`config.mk`:
```
export PLATFORM = ihp-sg13g2
export DESIGN_NAME = colour_blob_tracker
export DESIGN_NICKNAME = d
export VERILOG_FILES = /design/src/rtl/colour_track_pkg.sv /design/src/rtl/blob_accumulator.sv /design/src/rtl/colour_blob_tracker.sv
export SDC_FILE = /design/constraint.sdc
export NUM_CORES = 2
export LEC_CHECK = 0
export BUFFER_PORTS_ARGS = -buffer_cell sg13g2_buf_4
export CAP_MARGIN = 25
export CORE_MARGIN = 20
export CORE_UTILIZATION = 55
export CTS_BUF_LIST = sg13g2_buf_8
export DETAILED_ROUTE_END_ITERATION = 12
export PLACE_DENSITY = 0.74
export SYNTH_ARGS = -nofsm -noshare
export SYNTH_HDL_FRONTEND = slang
export SYNTH_SLANG_ARGS = --single-unit
```
`constraint.sdc`:
```
create_clock -name clk -period 2.55 [get_ports clk]
set_input_delay 0.51 -clock clk [delete_from_list [all_inputs] [get_ports clk]]
set_output_delay 0.51 -clock clk [all_outputs]
set_load 0.01 [all_outputs]
```
`src/rtl/colour_track_pkg.sv`:
```
// Shared types and constants for the colour blob tracker.
package colour_track_pkg;

  // Framing state: waiting for a start-of-frame pixel, or accumulating a frame.
  typedef enum logic [0:0] {
    StWaitSop,
    StInFrame
  } track_state_e;

  // Threshold field selectors for the configuration write port.
  localparam logic [2:0] FieldRMin = 3'd0;
  localparam logic [2:0] FieldRMax = 3'd1;
  localparam logic [2:0] FieldGMin = 3'd2;
  localparam logic [2:0] FieldGMax = 3'd3;
  localparam logic [2:0] FieldBMin = 3'd4;
  localparam logic [2:0] FieldBMax = 3'd5;
  localparam int unsigned NumFields = 6;

  // Class index width, including the extra "no match" code NUM_CLASSES.
  function automatic int unsigned cls_width(input int unsigned num_classes);
    return $clog2(num_classes + 1);
  endfunction

endpackage

```
`src/rtl/blob_accumulator.sv`:
```
// Per-class pixel count and bounding box for the current frame, plus the
// published result of the last completed frame.
module blob_accumulator #(
  parameter int unsigned X_W   = 10,
  parameter int unsigned Y_W   = 9,
  parameter int unsigned CNT_W = 19
) (
  input  logic             clk,
  input  logic             rst_n,
  input  logic             start,    // first pixel of a frame: drop prior state
  input  logic             hit,      // this pixel belongs to the class
  input  logic             publish,  // last pixel of a frame
  input  logic [X_W-1:0]   x,
  input  logic [Y_W-1:0]   y,
  output logic [CNT_W-1:0] res_count,
  output logic [X_W-1:0]   res_xmin,
  output logic [X_W-1:0]   res_xmax,
  output logic [Y_W-1:0]   res_ymin,
  output logic [Y_W-1:0]   res_ymax
);

  logic [CNT_W-1:0] cnt_q, cnt_base, cnt_d;
  logic [X_W-1:0]   xmin_q, xmax_q, xmin_base, xmax_base, xmin_d, xmax_d;
  logic [Y_W-1:0]   ymin_q, ymax_q, ymin_base, ymax_base, ymin_d, ymax_d;

  // Fold the current pixel into the (possibly freshly cleared) accumulators.
  always_comb begin
    cnt_base  = start ? '0 : cnt_q;
    xmin_base = start ? '0 : xmin_q;
    xmax_base = start ? '0 : xmax_q;
    ymin_base = start ? '0 : ymin_q;
    ymax_base = start ? '0 : ymax_q;
    cnt_d  = cnt_base;
    xmin_d = xmin_base;
    xmax_d = xmax_base;
    ymin_d = ymin_base;
    ymax_d = ymax_base;
    if (hit) begin
      cnt_d = (cnt_base == '1) ? cnt_base : cnt_base + 1'b1;
      // Empty box: the first hit defines it; zero box doubles as "empty".
      if (cnt_base == '0) begin
        xmin_d = x;
        xmax_d = x;
        ymin_d = y;
        ymax_d = y;
      end else begin
        xmin_d = (x < xmin_base) ? x : xmin_base;
        xmax_d = (x > xmax_base) ? x : xmax_base;
        ymin_d = (y < ymin_base) ? y : ymin_base;
        ymax_d = (y > ymax_base) ? y : ymax_base;
      end
    end
  end

  // Accumulate, or on frame end publish and clear.
  always_ff @(posedge clk or negedge rst_n) begin
    if (!rst_n) begin
      cnt_q     <= '0;
      xmin_q    <= '0;
      xmax_q    <= '0;
      ymin_q    <= '0;
      ymax_q    <= '0;
      res_count <= '0;
      res_xmin  <= '0;
      res_xmax  <= '0;
      res_ymin  <= '0;
      res_ymax  <= '0;
    end else if (publish) begin
      res_count <= cnt_d;
      res_xmin  <= xmin_d;
      res_xmax  <= xmax_d;
      res_ymin  <= ymin_d;
      res_ymax  <= ymax_d;
      cnt_q     <= '0;
      xmin_q    <= '0;
      xmax_q    <= '0;
      ymin_q    <= '0;
      ymax_q    <= '0;
    end else begin
      cnt_q  <= cnt_d;
      xmin_q <= xmin_d;
      xmax_q <= xmax_d;
      ymin_q <= ymin_d;
      ymax_q <= ymax_d;
    end
  end

endmodule

```
`src/rtl/colour_blob_tracker.sv`:
```
// Streaming colour classifier with per-class blob counting and bounding boxes.
// One-cycle registered pixel path; frame statistics published on end of frame.
module colour_blob_tracker
  import colour_track_pkg::*;
#(
  parameter int unsigned PIXEL_W     = 4,
  parameter int unsigned NUM_CLASSES = 5,
  parameter int unsigned FRAME_W     = 640,
  parameter int unsigned X_W         = 10,
  parameter int unsigned Y_W         = 9,
  parameter int unsigned CNT_W       = 19,
  parameter int unsigned CLS_W       = cls_width(NUM_CLASSES)
) (
  input  logic                   clk,
  input  logic                   rst_n,
  input  logic                   in_valid,
  input  logic                   in_sop,
  input  logic                   in_eop,
  input  logic [PIXEL_W-1:0]     red_in,
  input  logic [PIXEL_W-1:0]     green_in,
  input  logic [PIXEL_W-1:0]     blue_in,
  output logic                   in_ready,
  output logic                   out_valid,
  input  logic                   out_ready,
  output logic                   out_sop,
  output logic                   out_eop,
  output logic [2*PIXEL_W-1:0]   red_out,
  output logic [2*PIXEL_W-1:0]   green_out,
  output logic [2*PIXEL_W-1:0]   blue_out,
  output logic [CLS_W-1:0]       out_class,
  input  logic                   mask_en,
  input  logic                   cfg_we,
  input  logic [CLS_W-1:0]       cfg_class,
  input  logic [2:0]             cfg_field,
  input  logic [PIXEL_W-1:0]     cfg_data,
  input  logic                   cfg_en_we,
  input  logic [NUM_CLASSES-1:0] cfg_en,
  output logic                   res_valid,
  output logic                   frame_err,
  input  logic [CLS_W-1:0]       res_sel,
  output logic [CNT_W-1:0]       res_count,
  output logic [X_W-1:0]         res_xmin,
  output logic [X_W-1:0]         res_xmax,
  output logic [Y_W-1:0]         res_ymin,
  output logic [Y_W-1:0]         res_ymax,
  output logic                   res_found
);

  localparam logic [CLS_W-1:0] NoClass = CLS_W'(NUM_CLASSES);
  localparam logic [X_W-1:0]   XLast   = X_W'(FRAME_W - 1);

  logic accept;
  assign in_ready = !out_valid || out_ready;
  assign accept   = in_valid && in_ready;

  logic [PIXEL_W-1:0]     thr_q [NUM_CLASSES][NumFields];
  logic [NUM_CLASSES-1:0] en_q;

  // Threshold and enable registers; mins reset high and maxes low so nothing matches.
  always_ff @(posedge clk or negedge rst_n) begin
    if (!rst_n) begin
      en_q <= '0;
      for (int k = 0; k < NUM_CLASSES; k++) begin
        for (int f = 0; f < NumFields; f++) begin
          if (f % 2 == 0) thr_q[k][f] <= '1;
          else            thr_q[k][f] <= '0;
        end
      end
    end else begin
      if (cfg_en_we) en_q <= cfg_en;
      for (int k = 0; k < NUM_CLASSES; k++) begin
        for (int f = 0; f < NumFields; f++) begin
          if (cfg_we && cfg_class == CLS_W'(k) && cfg_field == 3'(f)) thr_q[k][f] <= cfg_data;
        end
      end
    end
  end

  logic [NUM_CLASSES-1:0] class_hit;
  logic [CLS_W-1:0]       match_class;

  // Box test per class; walking down from the top leaves the lowest index winning.
  always_comb begin
    class_hit   = '0;
    match_class = NoClass;
    for (int k = int'(NUM_CLASSES) - 1; k >= 0; k--) begin
      class_hit[k] = en_q[k] &&
                     red_in   >= thr_q[k][FieldRMin] && red_in   <= thr_q[k][FieldRMax] &&
                     green_in >= thr_q[k][FieldGMin] && green_in <= thr_q[k][FieldGMax] &&
                     blue_in  >= thr_q[k][FieldBMin] && blue_in  <= thr_q[k][FieldBMax];
      if (class_hit[k]) match_class = CLS_W'(k);
    end
  end

  // Output pixel register; holds while the consumer stalls.
  always_ff @(posedge clk or negedge rst_n) begin
    if (!rst_n) begin
      out_valid <= 1'b0;
      out_sop   <= 1'b0;
      out_eop   <= 1'b0;
      red_out   <= '0;
      green_out <= '0;
      blue_out  <= '0;
      out_class <= NoClass;
    end else if (accept) begin
      out_valid <= 1'b1;
      out_sop   <= in_sop;
      out_eop   <= in_eop;
      out_class <= match_class;
      if (mask_en && match_class == NoClass) begin
        red_out   <= '0;
        green_out <= '0;
        blue_out  <= '0;
      end else begin
        red_out   <= {red_in, red_in};
        green_out <= {green_in, green_in};
        blue_out  <= {blue_in, blue_in};
      end
    end else if (out_ready) begin
      out_valid <= 1'b0;
    end
  end

  track_state_e   state_q;
  logic [X_W-1:0] x_q, cur_x;
  logic [Y_W-1:0] y_q, cur_y;
  logic           track, start, publish;

  // A sop pixel always sits at (0,0) and restarts accumulation.
  always_comb begin
    start   = accept && in_sop;
    track   = accept && (in_sop || state_q == StInFrame);
    publish = track && in_eop;
    cur_x   = in_sop ? '0 : x_q;
    cur_y   = in_sop ? '0 : y_q;
  end

  // Framing FSM with raster position, result strobe and sticky framing error.
  always_ff @(posedge clk or negedge rst_n) begin
    if (!rst_n) begin
      state_q   <= StWaitSop;
      x_q       <= '0;
      y_q       <= '0;
      res_valid <= 1'b0;
      frame_err <= 1'b0;
    end else begin
      res_valid <= publish;
      if (start && state_q == StInFrame) frame_err <= 1'b1;
      if (accept && in_eop && !in_sop && state_q == StWaitSop) frame_err <= 1'b1;
      if (track) begin
        state_q <= in_eop ? StWaitSop : StInFrame;
        if (cur_x == XLast) begin
          x_q <= '0;
          y_q <= (cur_y == '1) ? cur_y : cur_y + 1'b1;
        end else begin
          x_q <= cur_x + 1'b1;
          y_q <= cur_y;
        end
      end
    end
  end

  logic [CNT_W-1:0] acc_count [NUM_CLASSES];
  logic [X_W-1:0]   acc_xmin  [NUM_CLASSES];
  logic [X_W-1:0]   acc_xmax  [NUM_CLASSES];
  logic [Y_W-1:0]   acc_ymin  [NUM_CLASSES];
  logic [Y_W-1:0]   acc_ymax  [NUM_CLASSES];

  for (genvar k = 0; k < NUM_CLASSES; k++) begin : g_acc
    blob_accumulator #(
      .X_W   (X_W),
      .Y_W   (Y_W),
      .CNT_W (CNT_W)
    ) u_acc (
      .clk       (clk),
      .rst_n     (rst_n),
      .start     (start),
      .hit       (track && match_class == CLS_W'(k)),
      .publish   (publish),
      .x         (cur_x),
      .y         (cur_y),
      .res_count (acc_count[k]),
      .res_xmin  (acc_xmin[k]),
      .res_xmax  (acc_xmax[k]),
      .res_ymin  (acc_ymin[k]),
      .res_ymax  (acc_ymax[k])
    );
  end

  // Result readback; out-of-range selects read as zero.
  always_comb begin
    res_count = '0;
    res_xmin  = '0;
    res_xmax  = '0;
    res_ymin  = '0;
    res_ymax  = '0;
    for (int k = 0; k < NUM_CLASSES; k++) begin
      if (res_sel == CLS_W'(k)) begin
        res_count = acc_count[k];
        res_xmin  = acc_xmin[k];
        res_xmax  = acc_xmax[k];
        res_ymin  = acc_ymin[k];
        res_ymax  = acc_ymax[k];
      end
    end
    res_found = (res_count != '0);
  end

endmodule

```
==> Word level (Yosys, flattened, before mapping) <==
Index checks and enable logic that the tools add are counted.
{ "word_totals": {"reg_bits": 747, "output_inout_bits": 91, "word_cells": 434} }
{ "op_classes": {"addsub": 7, "magnitude_cmp": 50, "n_eq_ne": 25, "n_mux": 163, "n_bitwise": 1, "reduce_logical": 95} }
{ "op_table": {"columns": ["cell", "count"], "rows": [
  ["two-way mux 10 bit", 62],
  ["two-way mux 9 bit", 63],
  ["two-way mux 19 bit", 25],
  ["adder 19 x 1 -> 19 bit (second input constant)", 5],
  ["equality test 19 bit (second input constant)", 5],
  ["zero test 19 bit", 5],
  ["logical AND 1 bit", 79],
  [">= comparator 4 bit", 15],
  ["<= comparator 4 bit", 15],
  ["> comparator 10 bit", 5],
  ["< comparator 10 bit", 5],
  ["> comparator 9 bit", 5],
  ["< comparator 9 bit", 5],
  ["equality test 3 x 2 -> 1 bit (second input constant)", 8],
  ["two-way mux 8 bit", 3],
  ["nonzero test 19 bit", 1],
  ["equality test 3 bit (second input constant)", 6],
  ["equality test 3 x 1 -> 1 bit (second input constant)", 4],
  ["zero test 3 bit", 4],
  ["two-way mux 3 bit", 4],
  ["adder 10 x 1 -> 10 bit (second input constant)", 1],
  ["equality test 10 bit (second input constant)", 1],
  ["adder 9 x 1 -> 9 bit (second input constant)", 1],
  ["equality test 9 bit (second input constant)", 1],
  ["5 further kinds", 13]
]} }

==> Logic depth before layout (Yosys ltp) <==
{ "depth": {"ltp_word": 16, "mapped_depth": 17, "mapped_depth_nobuf": 10} }

==> Cells and area by module <==
From an unflattened synthesis, not the netlist that was laid out.
{ "hier_totals": {"hier_cells": 4438, "hier_area_um2": 72778.7} }
{ "modules_own_cells": {"columns": ["mod", "instances", "cells_each", "area_each_um2"], "rows": [
  ["blob_accumulator", 5, 625, 10537.0],
  ["colour_blob_tracker", 1, 1313, 20093.8]
]} }

==> Worst setup path before layout <==
OpenSTA, ideal clock, no wires.
{ "synth_timing": {"path_type": "input-to-output", "from": "in res_sel[1]", "to": "out res_xmin[0]", "t_arrival_ns": 1.724, "t_required_ns": 2.040, "slack_ns": 0.316, "stages": 8, "path_buffers": 5, "path_cell_list": "buf_2 buf_1 buf_2 buf_2 buf_1 mux2_1 nand2_1 o21ai_1"} }
{ "synth_between": {"elab_chain_len": 6, "elab_cells_between_ends": 10, "classes_between": "4 x eq/ne; 5 x mux; 1 x reduce/logical"} }
{ "synth_rtl": {"columns": ["element", "line_no", "source"], "rows": [
  ["start: declaration", "colour_blob_tracker.sv:40", "input logic [CLS_W-1:0] res_sel,"],
  ["zero test 3 bit", "colour_blob_tracker.sv:198", "if (res_sel == CLS_W'(k)) begin"],
  ["two-way mux 10 bit (4 in a row)", "colour_blob_tracker.sv:198", null],
  ["two-way mux 10 bit *", "colour_blob_tracker.sv:198", null],
  ["end: declaration", "colour_blob_tracker.sv:42", "output logic [X_W-1:0] res_xmin,"]
]} }
Every way passes the cells marked *; elsewhere a longest branch is shown, timed or not.

==> Worst setup path after layout <==
{ "layout_timing": {"from": "in res_sel[1]", "to": "out res_xmin[3]"} }
The elaborated chain is that of the path after synthesis.

==> metrics <==
status=complete, but fails checks; failing checks=max-fanout violations; die footprint=171000 um2; clock transition at the registers of the reported paths=0.03 ns; DR vias=38300; Post-DP Area=80700 um2; Final Power=24.7 mW; FF+latch count, synth=735; gr ovfl total=0; final setup margin=0.110 ns; Non-Filler Instances=5387; Final Net Count=5423; GP Congestion=0.533; pins over their fanout limit=1; Hold Fails Final Rpt=0; unrepaired setup endpoints after global routing=no; H-tree depth=4; Syn. warnings=1; die width=414 um; max-slew violations=0; Setup Skew=0.0183 ns; # setup viols final=0; Tap Cells=0; start of the worst register-to-register path=out_valid; Placement Setup Slack=-0.0912 ns; routed wire length=184 mm; Synth Net Count=4927; via/cell ratio=7.10; r2r worst-path depth=11; Ports=130; setup TNS=0 ns; Hold Path End=g_acc[4].u_acc.res_ymin[7]; Post-Layout Inst Area=83400 um2; Core ar.=138000 um2; average instance area after synthesis=15.7 um2; TritonCTS Buffers=109; register area share after synthesis=46.9%; row cnt=98; Worst Path Required=2.04 ns; Synth cell types=40; VDD IR max=8.37 mV; hold path cells=2; crit path DAT=1.93 ns; Clock Root Buffer=buf_8; Min-Delay Startpoint=g_acc[4].u_acc.res_ymin[7]; Final Cycle Share=95.7%; DRT Pass-1 Iters=5; Leakage=3890 nW; headroom to the max-slew limit=81.2%; initial antenna violation count=0; Max Cap Viol=0; slew of the pin with the lowest slew margin=0.471 ns; port bufs=129; number of instances in the placed design=5273; DR iter-0 viols=2905; Worst setup SP type=input pin; Post-DP HPWL=147 mm; proportion of layout cells with a drive suffix above 1=9.67%; Max Fclk=410 MHz; synthesized area=76800 um2; CTS tree=done; Worst Hold Class=reg2reg; ant diodes=0; CP Max Fanout=8; fin crit period=2.44 ns; per-cell routed wire length=34.1 um; Die Ht=414 um; Max clock buf depth=3; Initial Utilization=55.6%; Pwr Density=296 nW/um2; clk sink count=735; reg2reg setup slack=0.26 ns; RR Endpoint=g_acc[3].u_acc.res_count[16]; hold slack=0.280 ns; synthesis-to-finish area growth=8.60%; DRC=0; first-pass GRT wire length=274 mm; number of global-route vias before repair=37200; Post-Syn Instances=4888; final core utilization=60.3%; largest net degree at the start of global routing=17; antenna-violating nets left=0; number of fill cells=7229; gr usage total=13.6%; critical path class=in2out; kind of end point of the critical path=primary output; Worst-Skew Late Latency=0.40 ns
==> layout make-up <==
cell class	count	area [um2]	area share, %
timing repair buffer	980	9740	11.7
clock buffer	113	2670	3.20
sequential	735	36000	43.2
inverter	202	1120	1.35
clock inverter	1	5.44	0.00653
multi-input combinational	3356	33800	40.6
==> synthesized netlist by cell type <==
master    count  area share, %
nor2_1      384            3.6
and2_1      114            1.3
buf_4        69            1.3
a21o_1       80            1.3
o21ai_1     439            5.2
xor2_1       18           0.34
nand2_2       2          0.028
nand3_1     210            2.5
nor2_2        5          0.071
dfrbpq_1    735             47
buf_2       141            1.7
nand2b_1     95            1.1
mux2_2        2          0.052
nor4_2        9           0.26
inv_1       191            1.4
and3_2        1          0.017
a21oi_1     244            2.9
xnor2_1      38           0.72
inv_4         1          0.014
nand3b_1     27           0.45
a221oi_1     99            1.9
buf_8        40            1.2
inv_2        10          0.095
nor4_1       52           0.74
nor2b_2       2          0.033
nor3_2        9           0.19
buf_1       343            3.2
a21oi_2       2          0.038
and3_1       25           0.41
and4_1       17           0.32
mux2_1      304            7.2
a22oi_1     264            3.7
nor2b_1      50           0.59
buf_16        2           0.12
nand4_1      48           0.68
nor3_1      125            1.5
nand2_1     600            5.7
or3_1        12           0.20
or4_1        10           0.19
or2_1        69           0.82
==> critical path: stages <==
cell and delay (ns):
buf_4 0.11, inv_1 0.06, nor2_1 0.12, buf_1 0.23, buf_1 0.28, a22oi_1 0.13
o21ai_1 0.28, buf_4 0.20
==> what timing repair did <==
action | in CTS | in global routing
setup buffers | 0 | 0
endpoints found under the hold margin | 0 | 0
gates resized for setup | 0 | 3
endpoints found under the setup margin | 0 | 8
hold buffers | 0 | 0
==> sequential cells by signal, indices dropped and copies added, names as in the netlist, 3 cells and up <==
name / cells
red_out: 4
g_acc.u_acc.res_count: 95
thr_q: 120
y_q: 9
g_acc.u_acc.ymin_q: 45
g_acc.u_acc.res_ymax: 45
g_acc.u_acc.res_xmin: 50
green_out: 4
g_acc.u_acc.res_ymin: 45
blue_out: 4
g_acc.u_acc.ymax_q: 45
g_acc.u_acc.xmax_q: 50
g_acc.u_acc.xmin_q: 50
en_q: 5
g_acc.u_acc.cnt_q: 95
g_acc.u_acc.res_xmax: 50
out_class: 3
x_q: 10
==> logic make-up (layout without fill, tap and decap cells) <==
| kind of cell | count (synthesis) | count (layout) | synth area share, % |
|---|---|---|---|
| simple gates | 1866 | 1866 | 20.7 |
| compound gates | 1128 | 1128 | 15.0 |
| buf+inv | 797 | 1296 | 9.03 |
| flops | 735 | 735 | 46.9 |
| mux | 306 | 306 | 7.24 |
| xor+xnor | 56 | 56 | 1.06 |
==> power by group <==
part / switching [mW] / internal (mW) / total (mW)
logic: 1.34 / 0.827 / 2.17
clock network: 2.91 / 3.26 / 6.17
registers: 0.228 / 16.1 / 16.3
==> worst max path at each step <==
stage,endpoint,cells after the start,start
finish,res_xmin[3],8,res_sel[1]
global route,g_acc[4].u_acc.cnt_q[13],13,thr_q[9]
CTS,res_xmax[3],9,res_sel[1]
detailed placement,g_acc[4].u_acc.cnt_q[13],14,green_in[0]
global placement,g_acc[2].u_acc.res_xmax[1],16,red_in[3]
floorplan,res_xmin[0],8,res_sel[1]
==> layout by cell type (no fill, tap or decap), types with 50 or more instances in the layout <==
cell      netlist  final
a21o_1         80     80
a21oi_1       244    244
a221oi_1       99     99
a22oi_1       264    264
and2_1        114    114
buf_1         343    615
buf_2         141    127
buf_4          69    167
buf_8          40    183
dfrbpq_1      735    735
inv_1         191    192
mux2_1        304    304
nand2_1       600    600
nand2b_1       95     95
nand3_1       210    210
nor2_1        384    384
nor2b_1        50     50
nor3_1        125    125
nor4_1         52     52
o21ai_1       439    439
or2_1          69     69
==> layer usage <==
layer	routed length [um]	up-vias	GRT usage, %	share of wire [%]
Metal1	-	18400	-	-
Metal2	85500	18000	32.1	47
Metal3	82000	1859	21.9	45
Metal4	14900	49	1.19	8.1
Metal5	1150	-	0.261	0.63
Note: power is estimated with default switching activity, not from simulation.
